$ cat src/rtl/scanline_pkg.sv
// Shared types and geometry for the scanline fetcher: FSM states, line and screen sizes,
// and the palette index type.
package scanline_pkg;

    typedef enum logic [1:0] {IDLE, FETCH, DONE} state_t;

    typedef logic [4:0] pal_t;

    localparam int WORDS_PER_LINE = 160;
    localparam int H_LOGICAL      = 320;
    localparam int H_ACTIVE       = 640;
    localparam int V_ACTIVE       = 480;

endpackage

$ cat src/rtl/scanline_line_buffer_dp.sv
// Two 320-entry palette-index line buffers packed into one 640x5 RAM.
// The write port stores an even/odd pixel pair per memory word; the read port is registered.
module line_buffer_dp
    import scanline_pkg::*;
(
    input  logic       clk,
    input  logic       wr_en,
    input  logic       wr_sel,
    input  logic [7:0] wr_pair,
    input  logic [4:0] wr_even,
    input  logic [4:0] wr_odd,
    input  logic       rd_sel,
    input  logic [8:0] rd_idx,
    output logic [4:0] rd_data
);

    localparam int DEPTH = 2 * H_LOGICAL;

    logic [4:0] mem [0:DEPTH-1];
    logic [9:0] wa_even;
    logic [9:0] wa_odd;
    logic [9:0] ra;
    logic [8:0] rd_idx_safe;

    assign wa_even = (wr_sel ? 10'(H_LOGICAL) : 10'd0) + {1'b0, wr_pair, 1'b0};
    assign wa_odd  = wa_even + 10'd1;

    // Columns past the logical line are blanked downstream; keep the read in range.
    assign rd_idx_safe = (rd_idx < 9'(H_LOGICAL)) ? rd_idx : 9'd0;
    assign ra          = (rd_sel ? 10'(H_LOGICAL) : 10'd0) + {1'b0, rd_idx_safe};

    always_ff @(posedge clk) begin
        if (wr_en) begin
            mem[wa_even] <= wr_even;
            mem[wa_odd]  <= wr_odd;
        end
        rd_data <= mem[ra];
    end

endmodule

$ cat src/rtl/scanline_fetcher.sv
// Double-buffered scanline fetcher: fills one line buffer from memory during blanking while
// the other is displayed at 2x horizontal scale. Build option: SCANLINE_UNDERRUN_MARK_EN.
module scanline_fetcher
    import scanline_pkg::*;
#(
    parameter logic [19:0] FRAME_BASE     = 20'h00000,
    parameter int          WORDS_PER_LINE = scanline_pkg::WORDS_PER_LINE
)(
    input  logic        Clk,
    input  logic        Reset,
    input  logic [9:0]  DrawX,
    input  logic [9:0]  DrawY,
    input  logic        new_line,
    input  logic [9:0]  fetch_y,
    output logic        mem_rd,
    output logic [19:0] mem_addr,
    input  logic        mem_ack,
    input  logic [15:0] mem_rdata,
    output logic [4:0]  memMappedValue,
    output logic        underrun
);

    localparam int WORD_W = $clog2(WORDS_PER_LINE);

    state_t            state, state_nx;
    logic [WORD_W-1:0] word;
    logic [19:0]       base;
    logic              disp_sel;
    logic              start, abort, accept, last;
    logic              vld_p1;
    pal_t              pix_p1;
    logic              unused_bits;

    assign unused_bits = ^{fetch_y[0], mem_rdata[15:13], mem_rdata[7:5]};

    always_comb begin
        state_nx = state;
        start    = 1'b0;
        abort    = 1'b0;
        accept   = 1'b0;
        last     = 1'b0;
        case (state)
            IDLE, DONE: begin
                state_nx = IDLE;
                if (new_line) begin
                    start    = 1'b1;
                    state_nx = FETCH;
                end
            end
            FETCH: begin
                // A new line outranks a same-cycle ack; the acked word is dropped.
                if (new_line) begin
                    abort = 1'b1;
                end else if (mem_ack) begin
                    accept = 1'b1;
                    if (word == WORD_W'(WORDS_PER_LINE - 1)) begin
                        last     = 1'b1;
                        state_nx = DONE;
                    end
                end
            end
            default: state_nx = IDLE;
        endcase
    end

    always_ff @(posedge Clk or posedge Reset) begin
        if (Reset) state <= IDLE;
        else       state <= state_nx;
    end

    always_ff @(posedge Clk or posedge Reset) begin
        if (Reset) begin
            word     <= '0;
            base     <= '0;
            disp_sel <= 1'b0;
            underrun <= 1'b0;
        end else begin
            if (start || abort) begin
                disp_sel <= ~disp_sel;
                word     <= '0;
                base     <= FRAME_BASE + 20'(fetch_y[9:1]) * 20'(WORDS_PER_LINE);
            end else if (accept && !last) begin
                word <= word + 1'b1;
            end
            if (abort) underrun <= 1'b1;
        end
    end

    assign mem_rd   = (state == FETCH);
    assign mem_addr = (state == FETCH) ? base + 20'(word) : 20'd0;

    line_buffer_dp u_buf (
        .clk     (Clk),
        .wr_en   (accept),
        .wr_sel  (~disp_sel),
        .wr_pair (8'(word)),
        .wr_even (mem_rdata[4:0]),
        .wr_odd  (mem_rdata[12:8]),
        .rd_sel  (disp_sel),
        .rd_idx  (DrawX[9:1]),
        .rd_data (pix_p1)
    );

    // ---- stage p1: blank mask registered alongside the buffer read ----
    always_ff @(posedge Clk or posedge Reset) begin
        if (Reset) vld_p1 <= 1'b0;
        else       vld_p1 <= (DrawX < 10'(H_ACTIVE)) && (DrawY < 10'(V_ACTIVE));
    end

`ifdef SCANLINE_UNDERRUN_MARK_EN
    logic [1:0] bad;
    logic       bad_p1;

    always_ff @(posedge Clk or posedge Reset) begin
        if (Reset) begin
            bad    <= 2'b00;
            bad_p1 <= 1'b0;
        end else begin
            if (abort)     bad[~disp_sel] <= 1'b1;
            else if (last) bad[~disp_sel] <= 1'b0;
            bad_p1 <= bad[disp_sel];
        end
    end

    assign memMappedValue = !vld_p1 ? 5'h00 : (bad_p1 ? 5'h01 : pix_p1);
`else
    assign memMappedValue = vld_p1 ? pix_p1 : 5'h00;
`endif

endmodule

$ cat config.mk
export PLATFORM = asap7
export DESIGN_NAME = scanline_fetcher
export DESIGN_NICKNAME = d
export VERILOG_FILES = /design/src/rtl/scanline_pkg.sv /design/src/rtl/scanline_line_buffer_dp.sv /design/src/rtl/scanline_fetcher.sv
export SDC_FILE = /design/constraint.sdc
export NUM_CORES = 2
export LEC_CHECK = 0
export BUFFER_PORTS_ARGS = -buffer_cell BUFx4_ASAP7_75t_R
export CAP_MARGIN = 5
export CORE_ASPECT_RATIO = 1.75
export CORE_MARGIN = 1
export CORE_UTILIZATION = 50
export CORNER = WC
export DETAILED_ROUTE_END_ITERATION = 10
export PLACE_DENSITY_LB_ADDON = 0.25
export SLEW_MARGIN = 40
export SYNTH_ARGS = -nofsm -noshare
export SYNTH_HDL_FRONTEND = slang
export SYNTH_SLANG_ARGS = --single-unit
$ cat constraint.sdc
# times in ps, capacitances in fF
create_clock -name Clk -period 1750 [get_ports Clk]
set_input_delay 350 -clock Clk [delete_from_list [all_inputs] [get_ports Clk]]
set_output_delay 350 -clock Clk [all_outputs]
set_load 0.5 [all_outputs]
==> impl_metrics.json <==
{
  "final_area_mm2": 0.00235,
  "maxCapViolations": 0,
  "ys_ff_latch": 3230,
  "crit_start": "word[5]$_DFFE_PP0P_",
  "syn_avg_cell_area_um2": 0.134,
  "async_reset_ff_share_pct": 0.774,
  "cts_buffer_depth": 4,
  "finalHoldViolCount": 0,
  "hpwl_mm": 36.2,
  "grt_first_pass_wirelength_mm": 83.7,
  "tightestPinTransition_ps": 217,
  "num_antenna_cells": 0,
  "critPathCapture": "mem_addr[16]",
  "max_slew_margin_pct": 32.2,
  "seq_area_frac_synth_pct": 43.0,
  "yosysWarnings": 1,
  "critPathLaunchType": "flop",
  "nets": 16282,
  "grt_max_degree": 111,
  "ioPinCount": 77,
  "maxSlewViolCount": 0,
  "port-buffer-count": 61,
  "post-route-period-util_pct": 71.1,
  "gp_congestion": 0.603,
  "htreeDepth": 4,
  "drc": 0,
  "ant_nets": 0,
  "timing.fmax_mhz": 804,
  "rsz0062_at_grt": "false",
  "path_max_fanout": 18,
  "tritoncts": "done",
  "grt_pass1_vias": 133388,
  "cp_data_arrival_time_ps": 894,
  "synthCells": 16409,
  "place_area_mm2": 0.00222,
  "power.density_mw_per_mm2": 1610,
  "hold_slack_ps": 79.7,
  "power_mw": 3.77,
  "cts_sinks": 3230,
  "cp-end-kind": "output port",
  "clkTransAtPathRegs_ps": 24,
  "grt-ovfl-total": 0,
  "start_util_pct": 50.1,
  "drt-vias-per-instance": 9.11,
  "reg2reg_slack_ps": 805,
  "drtPass1Iterations": 6,
  "ctsHoldBuffers": 0,
  "leakage_nw": 34100,
  "ir_drop_uv": 963,
  "rows": 324,
  "core_area_mm2": 0.00437,
  "layout-drive-gt1-share_pct": 38.1,
  "required_ps": 1400,
  "ys_types": 45,
  "tns_ps": 0,
  "syn2layout_area_growth_pct": 6.95,
  "wl_per_cell_um": 3.44,
  "die_h_um": 89.6,
  "grtUsageTotal_pct": 14.5,
  "min_path_type": "flop to flop",
  "skew_ps": 23.8,
  "status": "completed",
  "cts.repair.resized": 0,
  "vias": 156254,
  "clkLatencyLatePin_ps": 202,
  "die_w_um": 52.1,
  "wl_mm": 58.9,
  "r2r-end": "u_buf.mem[361][2]$_DFFE_PP_",
  "drt_iter0_drc": 3557,
  "synth_area_mm2": 0.00219,
  "synth-main-ff-cell": "DFFHQNx1",
  "cts_buffers": 166,
  "setup_viol": 0,
  "worstSetupPathType": "flop to output port",
  "dieArea_mm2": 0.00467,
  "r2r-start": "state[0]$_DFFE_PP0P_",
  "final_core_utilization_pct": 53.6,
  "r2r_cells": 14,
  "root_buffer": "BUFx24",
  "cts_setup_buffers": 0,
  "fin_crit_ps": 1244
}
==> registers in the layout, indices dropped and copies added, names as in the netlist <==
register	flops
vld_p1	1
underrun	1
base	12
disp_sel	1
word	8
state	2
u_buf.rd_data	5
u_buf.mem	3200
==> cell usage after synthesis, drive strengths merged, types with 36 or more instances <==
| master | number | share of area [%] |
|---|---|---|
| OA22 | 40 | 0.27 |
| AND2 | 434 | 1.7 |
| AOI21 | 54 | 0.29 |
| DFFHQN | 3205 | 43 |
| NAND2 | 3334 | 13 |
| AO21 | 1430 | 5.7 |
| NOR2 | 200 | 0.80 |
| AO32 | 58 | 0.31 |
| AND3 | 655 | 2.6 |
| OR3 | 82 | 0.33 |
| AO221 | 666 | 4.4 |
| OAI22 | 36 | 0.24 |
| INV | 142 | 0.28 |
| OA211 | 550 | 2.9 |
| AO22 | 96 | 0.57 |
| OA21 | 3275 | 15 |
| BUF | 1810 | 6.1 |
| OR2 | 127 | 0.51 |
==> worst max-delay path: stages (launching register included) <==
cell and delay [ps]:
DFFASRHQNx1 85, BUFx2 71, OR2x2 55, FAx1 51, INVx1 30, MAJx2 46, OR4x1 71, OR3x1 65
OR3x1 62, OR2x2 47, XNOR2x2 41, AND2x2 29, BUFx4 39
==> stage by stage <==
step | instances | worst slack [ps]
2_1_floorplan | 16434 | 757
3_3_place_gp | 15837 | 460
3_5_place_dp | 16752 | 487
4_1_cts | 17033 | 453
5_1_grt | 17150 | 468
6_report | 17150 | 506
==> cells by family after synthesis <==
group,count (synthesis),synth area share (%)
AOI/OAI and AO/OA,6338,31.0
xor gates and xnor gates,26,0.190
adders and majority gates,8,0.0678
buffers and inverters,1952,6.34
DFF,3230,43.0
other,2,0.00399
and+or+nand+nor,4853,19.4
==> report_power, final <==
part	internal, mW	switching, mW
Combinational	0.186	0.245
Clock	0.909	0.603
Sequential	1.77	0.0203
==> worst min path at each step <==
stage                                        endpoint  cells past startpoint                        start  slack [ps]
after floorplan           u_buf.mem[292][4]$_DFFE_PP_                      1  u_buf.mem[292][4]$_DFFE_PP_          76
after global placement    u_buf.mem[292][4]$_DFFE_PP_                      1  u_buf.mem[292][4]$_DFFE_PP_          78
after detailed placement  u_buf.mem[366][4]$_DFFE_PP_                      1  u_buf.mem[366][4]$_DFFE_PP_          79
after CTS                 u_buf.mem[366][4]$_DFFE_PP_                      1  u_buf.mem[366][4]$_DFFE_PP_          79
after global routing      u_buf.mem[366][4]$_DFFE_PP_                      1  u_buf.mem[366][4]$_DFFE_PP_          83
final                     u_buf.mem[366][4]$_DFFE_PP_                      1  u_buf.mem[366][4]$_DFFE_PP_          80
==> per-layer routing <==
| metal | wire [um] | GRT usage, % | up-vias | share of wire, % |
|---|---|---|---|---|
| M3 | 31000 | 32.7 | 9492 | 53 |
| M6 | 27 | 0.0253 | 6 | 0.046 |
| M2 | 19900 | 31.9 | 89491 | 34 |
| M4 | 6340 | 2.60 | 787 | 11 |
| M1 | - | - | 56459 | - |
| M5 | 1670 | 2.78 | 19 | 2.8 |
| M7 | 14 | 0.0187 | - | 0.024 |
==> final cells by class <==
type | count | area (um2)
fillers | 21102 | 2030
multi-input cells | 11225 | 1110
flip-flops and latches | 3230 | 944
repair buffers | 1434 | 167
clock buffers | 253 | 89.6
well taps | 811 | 23.6
inverters | 142 | 6.30
clock inverters | 28 | 3.18
tie cells | 27 | 1.18
==> cell usage in the layout, fill, tap and decap left out, types with 19 or more instances in the layout <==
cell         synthesis  routed
TIEHIx1              1      25
BUFx2             1774     147
AO22x1              96      96
AO21x1            1430    1430
BUFx4f               1      25
AO222x2             19      19
DFFHQNx1          3205    3205
INVx1              142     139
AND3x1             655     655
BUFx24               0     187
AOI211x1            35      35
BUFx12f              0      35
OA21x2            3275    3275
AOI21x1             54      54
OA211x2            550     550
AO221x1            666     666
OR3x1               82      82
BUFx3               23     854
OAI21x1             31      31
DFFASRHQNx1         25      25
AND2x2             434     434
BUFx12               0      36
AO32x1              58      58
OR2x2              127     127
OAI22x1             36      36
BUFx5                5     105
BUFx6f               1     131
BUFx4                6      51
NAND2x1           3328    3326
OA22x2              40      40
NOR2x1             200     200
BUFx10               0      37
BUFx16f              0      78
No activity file was read; power rests on OpenSTA's default activity.
